`src/rtl/exec_unit.sv`:
```
// exec_unit: register file, single-cycle ALU and optional iterative RV32M engine behind one issue port
// Ports: clk, nrst (async active-low reset); in_valid/in_ready issue handshake carrying rs1, rs2, rd,
//        op, is_md, md_op; wb_valid/wb_rd/wb_data/illegal one-cycle writeback pulse;
//        dbg_rsel/dbg_rdata raw combinational register read.
// Build option: define EXEC_MD_EN to include the multiply/divide engine; without it md ops retire as illegal.
package rv32ima_pkg;
    typedef enum logic [3:0] {
        ALU_ADD, ALU_SUB, ALU_SLL, ALU_SLT, ALU_SLTU, ALU_XOR,
        ALU_SRL, ALU_SRA, ALU_OR, ALU_AND, ALU_NOR
    } aluop_t;
endpackage

module exec_unit
    import rv32ima_pkg::*;
#(
    parameter int XLEN   = 32,
    parameter int NREGS  = 32,
    parameter int RIDX_W = $clog2(NREGS)
) (
    input  logic              clk,
    input  logic              nrst,
    input  logic              in_valid,
    output logic              in_ready,
    input  logic [RIDX_W-1:0] rs1,
    input  logic [RIDX_W-1:0] rs2,
    input  logic [RIDX_W-1:0] rd,
    input  aluop_t            op,
    input  logic              is_md,
    input  logic [2:0]        md_op,
    output logic              wb_valid,
    output logic [RIDX_W-1:0] wb_rd,
    output logic [XLEN-1:0]   wb_data,
    output logic              illegal,
    input  logic [RIDX_W-1:0] dbg_rsel,
    output logic [XLEN-1:0]   dbg_rdata
);
    localparam int SW = $clog2(XLEN);

    typedef enum logic [1:0] {IDLE, MD_BUSY, WB} state_t;

    state_t            state_q, state_d;
    logic [XLEN-1:0]   rf_q [NREGS];
    logic [RIDX_W-1:0] wb_rd_q, wb_rd_d;
    logic [XLEN-1:0]   wb_data_q, wb_data_d;
    logic              illegal_q, illegal_d;
    logic              accept, fwd_ok;
    logic [XLEN-1:0]   opa, opb, alu_res;
    logic [SW-1:0]     shamt;

    assign in_ready  = state_q != MD_BUSY;
    assign accept    = in_valid && in_ready;
    assign wb_valid  = state_q == WB;
    assign wb_rd     = wb_rd_q;
    assign wb_data   = wb_data_q;
    assign illegal   = wb_valid && illegal_q;
    assign dbg_rdata = rf_q[dbg_rsel];

    // A result in WB is written only at the end of the cycle, so an op accepted now must bypass it.
    assign fwd_ok = wb_valid && !illegal_q && wb_rd_q != '0;
    assign opa    = fwd_ok && rs1 == wb_rd_q ? wb_data_q : rf_q[rs1];
    assign opb    = fwd_ok && rs2 == wb_rd_q ? wb_data_q : rf_q[rs2];
    assign shamt  = opb[SW-1:0];

    always_comb begin
        alu_res = '0;
        case (op)
            ALU_ADD:  alu_res = opa + opb;
            ALU_SUB:  alu_res = opa - opb;
            ALU_SLL:  alu_res = opa << shamt;
            ALU_SLT:  alu_res = {{(XLEN-1){1'b0}}, $signed(opa) < $signed(opb)};
            ALU_SLTU: alu_res = {{(XLEN-1){1'b0}}, opa < opb};
            ALU_XOR:  alu_res = opa ^ opb;
            ALU_SRL:  alu_res = opa >> shamt;
            ALU_SRA:  alu_res = $unsigned($signed(opa) >>> shamt);
            ALU_OR:   alu_res = opa | opb;
            ALU_AND:  alu_res = opa & opb;
            ALU_NOR:  alu_res = ~(opa | opb);
            default:  alu_res = '0;
        endcase
    end

`ifdef EXEC_MD_EN
    localparam int CW = $clog2(XLEN + 1);

    // prod_q upper half: multiply accumulator / divide remainder; lower half: multiplier / dividend->quotient.
    logic [2*XLEN-1:0] prod_q, prod_d, step, full;
    logic [XLEN-1:0]   mdb_q, mdb_d, mag_a, mag_b, div_sel, md_res, special;
    logic [XLEN:0]     mul_sum, trial;
    logic [CW-1:0]     cnt_q, cnt_d;
    logic [2:0]        mdop_q, mdop_d;
    logic              neg_q, neg_d, sa, sb, a_neg, b_neg, div0, ovf;

    // The engine works on magnitudes; the sign is reapplied on the final step.
    assign sa      = md_op[2] ? !md_op[0] : (md_op == 3'd1 || md_op == 3'd2);
    assign sb      = md_op[2] ? !md_op[0] : md_op == 3'd1;
    assign a_neg   = sa && opa[XLEN-1];
    assign b_neg   = sb && opb[XLEN-1];
    assign mag_a   = a_neg ? -opa : opa;
    assign mag_b   = b_neg ? -opb : opb;
    assign div0    = md_op[2] && opb == '0;
    assign ovf     = md_op[2] && !md_op[0] && opa == {1'b1, {(XLEN-1){1'b0}}} && opb == '1;
    assign special = div0 ? (md_op[1] ? opa : '1) : (md_op[1] ? '0 : opa);
    assign mul_sum = {1'b0, prod_q[2*XLEN-1:XLEN]} + (prod_q[0] ? {1'b0, mdb_q} : '0);
    assign trial   = {prod_q[2*XLEN-1:XLEN], prod_q[XLEN-1]} - {1'b0, mdb_q};
    assign step    = !mdop_q[2] ? {mul_sum, prod_q[XLEN-1:1]} :
                     trial[XLEN] ? {prod_q[2*XLEN-2:0], 1'b0} :
                     {trial[XLEN-1:0], prod_q[XLEN-2:0], 1'b1};
    assign full    = neg_q ? -step : step;
    assign div_sel = mdop_q[1] ? step[2*XLEN-1:XLEN] : step[XLEN-1:0];
    assign md_res  = mdop_q[2] ? (neg_q ? -div_sel : div_sel) :
                     mdop_q[1:0] == 2'd0 ? full[XLEN-1:0] : full[2*XLEN-1:XLEN];

    always_ff @(posedge clk or negedge nrst) begin
        if (!nrst) begin
            prod_q <= '0;
            mdb_q  <= '0;
            cnt_q  <= '0;
            mdop_q <= '0;
            neg_q  <= 1'b0;
        end else begin
            prod_q <= prod_d;
            mdb_q  <= mdb_d;
            cnt_q  <= cnt_d;
            mdop_q <= mdop_d;
            neg_q  <= neg_d;
        end
    end
`else
    logic unused_md;
    assign unused_md = ^md_op;
`endif

    always_comb begin
        state_d   = state_q;
        wb_rd_d   = wb_rd_q;
        wb_data_d = wb_data_q;
        illegal_d = illegal_q;
`ifdef EXEC_MD_EN
        prod_d = prod_q;
        mdb_d  = mdb_q;
        cnt_d  = cnt_q;
        mdop_d = mdop_q;
        neg_d  = neg_q;
        if (state_q == MD_BUSY) begin
            prod_d = step;
            cnt_d  = cnt_q - CW'(1);
            if (cnt_q == CW'(1)) begin
                state_d   = WB;
                wb_data_d = md_res;
            end
        end
`endif
        if (state_q == WB)
            state_d = IDLE;
        if (accept) begin
            wb_rd_d   = rd;
            illegal_d = 1'b0;
            state_d   = WB;
            wb_data_d = alu_res;
            if (is_md) begin
`ifdef EXEC_MD_EN
                if (div0 || ovf)
                    wb_data_d = special;
                else begin
                    state_d = MD_BUSY;
                    prod_d  = {{XLEN{1'b0}}, mag_a};
                    mdb_d   = mag_b;
                    cnt_d   = CW'(XLEN);
                    mdop_d  = md_op;
                    neg_d   = md_op[2] && md_op[1] ? a_neg : a_neg ^ b_neg;
                end
`else
                wb_data_d = '0;
                illegal_d = 1'b1;
`endif
            end
        end
    end

    always_ff @(posedge clk or negedge nrst) begin
        if (!nrst) begin
            state_q   <= IDLE;
            wb_rd_q   <= '0;
            wb_data_q <= '0;
            illegal_q <= 1'b0;
        end else begin
            state_q   <= state_d;
            wb_rd_q   <= wb_rd_d;
            wb_data_q <= wb_data_d;
            illegal_q <= illegal_d;
        end
    end

    always_ff @(posedge clk or negedge nrst) begin
        if (!nrst) begin
            for (int i = 0; i < NREGS; i++)
                rf_q[i] <= '0;
        end else if (wb_valid && !illegal_q && wb_rd_q != '0) begin
            rf_q[wb_rd_q] <= wb_data_q;
        end
    end
endmodule

```
`config.mk`:
```
export PLATFORM = asap7
export DESIGN_NAME = exec_unit
export DESIGN_NICKNAME = d
export VERILOG_FILES = /design/src/rtl/exec_unit.sv
export SDC_FILE = /design/constraint.sdc
export NUM_CORES = 2
export LEC_CHECK = 0
export ABC_AREA = 1
export BUFFER_PORTS_ARGS = -buffer_cell BUFx4_ASAP7_75t_R
export CORE_ASPECT_RATIO = 1.2
export CORE_MARGIN = 1.5
export CORE_UTILIZATION = 66
export CORNER = TC
export CTS_BUF_LIST = BUFx8_ASAP7_75t_R
export DETAILED_ROUTE_END_ITERATION = 8
export GPL_ROUTABILITY_DRIVEN = 0
export PLACE_DENSITY_LB_ADDON = 0.08
export SLEW_MARGIN = 20
export SYNTH_ARGS = -nofsm -noshare
export SYNTH_HDL_FRONTEND = slang
export SYNTH_SLANG_ARGS = --single-unit
```
`constraint.sdc`:
```
# times in ps, capacitances in fF
create_clock -name clk -period 800 [get_ports clk]
set_input_delay 120 -clock clk [delete_from_list [all_inputs] [get_ports clk]]
set_output_delay 120 -clock clk [all_outputs]
set_load 2 [all_outputs]
```
* Word level (Yosys, flattened, before mapping)
Index checks and enable logic that the tools add are counted.
** Word-level totals
- Register bits after elaboration :: 1064
- Word-level logic and storage cells :: 100
** Cells by class
- Add/sub/neg operators :: 2
- $lt $le $gt $ge :: 7
- Eq/ne operators :: 14
- Shifts and indexed selects :: 3
- Muxes and demuxes :: 19
- Bitwise logic cells :: 8
- Reduce and logical (&&, ||, !) cells :: 11
** Operators with widths (number)
- 1024-bit bitwise mux :: 1
- 32-bit binary-select mux with 5-bit select :: 3
- 32-bit one-hot mux with 11 select lines :: 1
- 32-bit two-way mux :: 10
- 32-bit demux with 5-bit select :: 1
- 32-bit less-than comparator :: 2
- 32-bit adder :: 1
- 32-bit AND :: 1
- 32-bit inverter :: 1
- 32-bit bitwise OR :: 1
- 32-bit by 5-bit left shift with 32-bit output :: 1
- 32-bit by 5-bit right shift with 32-bit output :: 1
- 32-bit by 5-bit >>> shifter with 32-bit output :: 1
- 32-bit subtractor :: 1
- 32-bit XOR :: 1
- 6-bit >= comparator, second input constant :: 4
- 5-bit inverter with 6-bit output :: 4
- 4-bit by 3-bit == test with 1-bit output, second input constant :: 4
- 4-bit == test, second input constant :: 3
- 5-bit == test :: 2
- 4-bit by 2-bit == test with 1-bit output, second input constant :: 2
- 1-bit logical AND :: 7
- 6-bit by 1-bit less-than comparator with 1-bit output, second input constant :: 1
- 5-bit nonzero test :: 1
- 8 further kinds :: 9

* Logic depth before layout (Yosys ltp)
- Depth in word-level cells :: 9
- Gate-level depth with buffers :: 25
- Gate-level depth less buffers :: 22

* Least setup slack after synthesis
No wires, ideal clock.
- Path type :: in2reg
- From :: input rs2[1]
- To :: register wb_data_q[12], in the netlist wb_data[12]
- Setup time :: 28.3 ps
- Arrival :: 635.8 ps
- Required time :: 771.7 ps
- Path slack :: 135.9 ps
- Stages on the path :: 23
- Cells stage by stage :: BUFx6f -> INVx4 -> NAND2x2 -> BUFx3 -> BUFx4f -> NOR2x1 -> NOR2x1 -> AOI21x1 -> NAND2x1 -> AOI21x1 -> OAI21x1 -> BUFx2 -> BUFx3 -> FAx1 -> INVx1 -> OAI21x1 -> AOI21x1 -> NAND2x1 -> AOI21x1 -> NOR2x1 -> XOR2x2 -> AOI211x1 -> OAI21x1
** On the way
- Cells in the longest elaborated chain, start to end :: 9
- Elaborated cells between the ends (all ways) :: 18
- Those cells by class :: 2 x add/sub; 1 x eq/ne; 3 x shift; 6 x mux; 5 x bitwise; 1 x reduce/logical
** RTL lines
- from (decl) :: line 25 : input logic [RIDX_W-1:0] rs2,
- 5-bit inverter with 6-bit output (not written as such) :: line 61 : assign opb = fwd_ok && rs2 == wb_rd_q ? wb_data_q : rf_q[rs2];
- 32-bit binary-select mux with 5-bit select :: line 61
- 32-bit two-way mux (not written as such) (2 in series) :: line 61
- 32-bit two-way mux (*) :: line 61
- parallel branches: the longest is 2 deep, another holds 32-bit subtractor
- 32-bit one-hot mux with 11 select lines (*) :: line 66 : case (op)
- 32-bit two-way mux (*) :: line 160 : if (is_md) begin
- to (signal assigned) :: line 189 : wb_data_q <= wb_data_d;
- to (decl) :: line 44 : logic [XLEN-1:0] wb_data_q, wb_data_d;
Every way passes the cells marked *. The select of a mux whose other input is x is not followed.
A chain may end at the register's enable or synchronous reset.

* Worst setup path in the final report
- From :: input rs2[0]
- To :: register wb_data_q[26], in the netlist wb_data[26]
The elaborated chain is that of the path after synthesis.

==> metrics.md <==
| Metric | Value |
|---|---|
| DRT iter0 DRCs | `approximately 3000` |
| Clk root buf | `BUFx8` |
| Maximum clock path buffer count | `4` |
| Latest clock arrival within the worst-skew pair | `130 ps` |
| Synth Flop Type | `DFFASRHQNx1` |
| Nets@finish | `between 10000 and 15000` |
| Fmax | `1320 MHz` |
| CP endpoint kind | `register` |
| Max incr delay on CP | `91 ps` |
| CTS-repair resized insts | `0` |
| I/O pin total | `roughly 100` |
| Worst path cell trace | `BUFx12 > BUFx6f > BUFx6f > NOR2x1 > OAI21x1 > INVx1 > OAI21x1 > INVx1 > OAI21x1 > AOI21x1 > OAI21x1 > BUFx6f > NOR2x1 > INVx1 > AOI21x1 > NOR3x1 > OAI21x1 > OAI21x1 > NAND2x2` |
| Rel. slew slack | `6.35%` |
| DR WL/cell | `~3.6 um` |
| Number of warnings issued by yosys | `1` |
| Crit-path max FO | `58` |
| TritonRoute pass-1 iters | `5` |
| Final hold viol count | `0` |
| FFs w/ async S/R, synth | `100%` |
| Largest net degree at the start of global routing | `127` |
| Synth Register Bits | `1031` |
| Avg Synthesized Cell Area | `0.119 um^2` |
| Netlist Area Pre-Place | `about 1400 um^2` |
| CP arrival | `between 800 and 900 ps` |
| Max_cap viols | `0` |
| RSZ-0062 raised after global routing | `no` |
| Max VDD drop | `1980 uV` |
| Layout overhead on the synthesized area | `4.48%` |
| Tot GR Track Use | `22.4%` |
| Die Y | `roughly 54 um` |
| Status | `finished, final reports clean` |
| WL M3 | `~23000 um` |
| Post-synthesis instance total | `12100` |
| Worst Setup Start Kind | `input port` |
| Setup CP Type | `in -> reg` |
| Commonest non-fill, non-tap cell in the layout | `NOR2x1` |
| Simple-gate portion of the synthesized area | `between 20% and 30%` |
| Inserted Clock Buffers | `roughly 140` |
| # diodes | `0` |
| Filler instances | `between 10000 and 15000` |
| Core Area | `roughly 2200 um^2` |
| PD cells | `roughly 3100 nW/um^2` |
| Initial core utilization | `between 60% and 70%` |
| Final wirelength | `47400 um` |
| Pwr Total | `0.00468 W` |
| Slew Viols, Final | `0` |
| Final worst path period need | `756 ps` |
| Chip width | `about 46 um` |
| Port Buffers | `98` |
| First-pass GRT wire length | `between 60000 and 70000 um` |
| Clock skew | `roughly 14 ps` |
| Worst EP required | `roughly 920 ps` |
| Setup_tns | `0 ps` |
| # Post-CTS Setup Buffers | `0` |
| Number of global-route vias before repair | `104000` |
| CTS tree | `built` |
| Final period util | `a little over nine tenths` |
| Setup violations, final | `0` |
| H-tree levels | `4` |
| Clk slew on worst S/H paths | `approximately 14 ps` |
| Area leader, netlist | `DFFASRHQNx1` |
| Combinational family with the most area after synthesis | `compound AO/OA/AOI/OAI gates` |
| Routed wl M4 | `~10000 um` |
| Yosys top cell area share | `27.3%` |
| Post-synthesis xor/xnor area fraction | `less than 1%` |
| Via count | `roughly 120k` |
| Sequential fraction of the synthesis area | `between 20% and 30%` |
| Hold/Removal Path Class | `in -> async` |
| Site row count | `~190` |
| Worst Tran Pin Value | `~300 ps` |
| Highest-delay cell along the critical path | `NOR2x1` |
| Lkg Pwr | `~1100 nW` |
| Number of library cell types mapped by synthesis | `between 40 and 50` |
| Largest cells by area after synthesis | `DFFASRHQNx1 27%, NOR2x1 12%, AO21x1 12%, OAI21x1 9.2%, AOI21x1 8.9%` |
| Vias per cell | `approximately 9` |
| M2 wire length | `between 10000 and 15000 um` |
| Post-DP HPWL | `just over 30000 um` |
| GRT overflow | `0` |
| Most frequent cells in the layout | `2027 x NOR2x1, 2005 x AO21x1, 1172 x NAND2x1, 1127 x OAI21x1, 1099 x AOI21x1` |
| Adder-Cell Fraction of Synth Area | `less than 1%` |
| DRC | `0` |
| Clk sink count | `1031` |
| CP dominant cell by count | `OAI21x1` |
| Antenna-violating nets left | `0` |
| Compound-Gate Fraction of Synth Area | `36.4%` |
| DIE AREA | `around 2500 um^2` |
| CTS Hold Bufs | `1` |
| Share of layout cells above drive strength 1 | `roughly 14%` |
-- final timing paths --
check	start	depth (start not counted)	slack, ps	endpoint
setup / recovery	rs2[0]	19	44	wb_data[26]$_DFFE_PN0P_
hold / removal	nrst	2	14	rf_q[362]$_DFFE_PN0P_
setup reg to reg	wb_rd[3]$_DFFE_PN0P_	16	65	wb_data[26]$_DFFE_PN0P_
hold reg to reg	wb_data[2]$_DFFE_PN0P_	1	65	wb_data[2]$_DFFE_PN0P_
max in group asynchronous	nrst	5	521	rf_q[861]$_DFFE_PN0P_
min in group clk	in_valid	1	17	state_q[1]$_DFFE_PN0P_
-- synth_stat cells, types with 120 or more instances --
master and count:
BUFx3 245, NAND3x1 140, AOI21x1 1099, AOI211x1 167, OAI21x1 1127, AND2x2 507, OR3x1 137, BUFx2 652
NAND2x1 1172, AO21x1 2005, NOR2x1 2027, DFFASRHQNx1 1031, AND3x1 120, INVx1 800, OA21x2 364
-- metrics by stage --
| step | utilization [%] | hold slack, ps | std cells | area, um^2 | setup WS, ps |
|---|---|---|---|---|---|
| 3_3_place_gp | 67.8 | 63.7 | 13000 | 1460 | 11.4 |
| 4_1_cts | 69.3 | 1.77 | 13300 | 1500 | 106 |
| 6_report | 69.5 | 13.9 | 13300 | 1500 | 44.4 |
| 3_5_place_dp | 67.8 | 64.3 | 13000 | 1460 | 12.9 |
| 5_1_grt | 69.5 | 3.38 | 13300 | 1500 | 56.4 |
| 2_1_floorplan | - | 61.4 | 13100 | 1480 | 136 |
-- power by group --
part / internal, W / total, W / switching [W]
Clock: 0.000735 / 0.00134 / 0.000600
Combinational: 0.000741 / 0.00196 / 0.00122
Sequential: 0.00116 / 0.00138 / 0.000220
-- sequential cells by signal, summed over array words and instances (netlist names) --
signal	cells
illegal_q	1
rf_q	992
state_q	1
wb_data	32
wb_rd	5
-- routing by layer --
metal	share of wire (%)	global-route usage, %
M2	25	47.2
M3	48	45.4
M4	21	10.4
M5	5.2	7.06
M6	0.22	0.198
M7	0.070	0.134
-- cells by family (layout without fill, tap and decap cells) --
kind of cell / count (synthesis) / after routing
AOI/OAI and AO/OA: 4916 / 4916
and+or+nand+nor: 4215 / 4215
buffers and inverters: 1860 / 1537
DFF: 1031 / 1031
xor gates and xnor gates: 71 / 71
adders and majority gates: 5 / 5
other: 1 / 1032
-- critical path: cells and delay by family --
| family | cells | cell delay [ps] |
|---|---|---|
| buffers and inverters | 7 | 227 |
| AOI/OAI and AO/OA | 8 | 188 |
| and+or+nand+nor | 4 | 172 |
-- cell type report --
class	instances	area, um^2	area share (%)
clock inverter	55	2.73	0.182
timing repair buffer	497	59.9	4.00
sequential	1031	391	26.1
inverter	814	37.0	2.47
clock buffer	171	29.9	2.00
tie	1032	45.1	3.01
multi-input combinational	9207	919	61.3
tap	471	13.7	0.917
(Power assumes the default switching activity.)
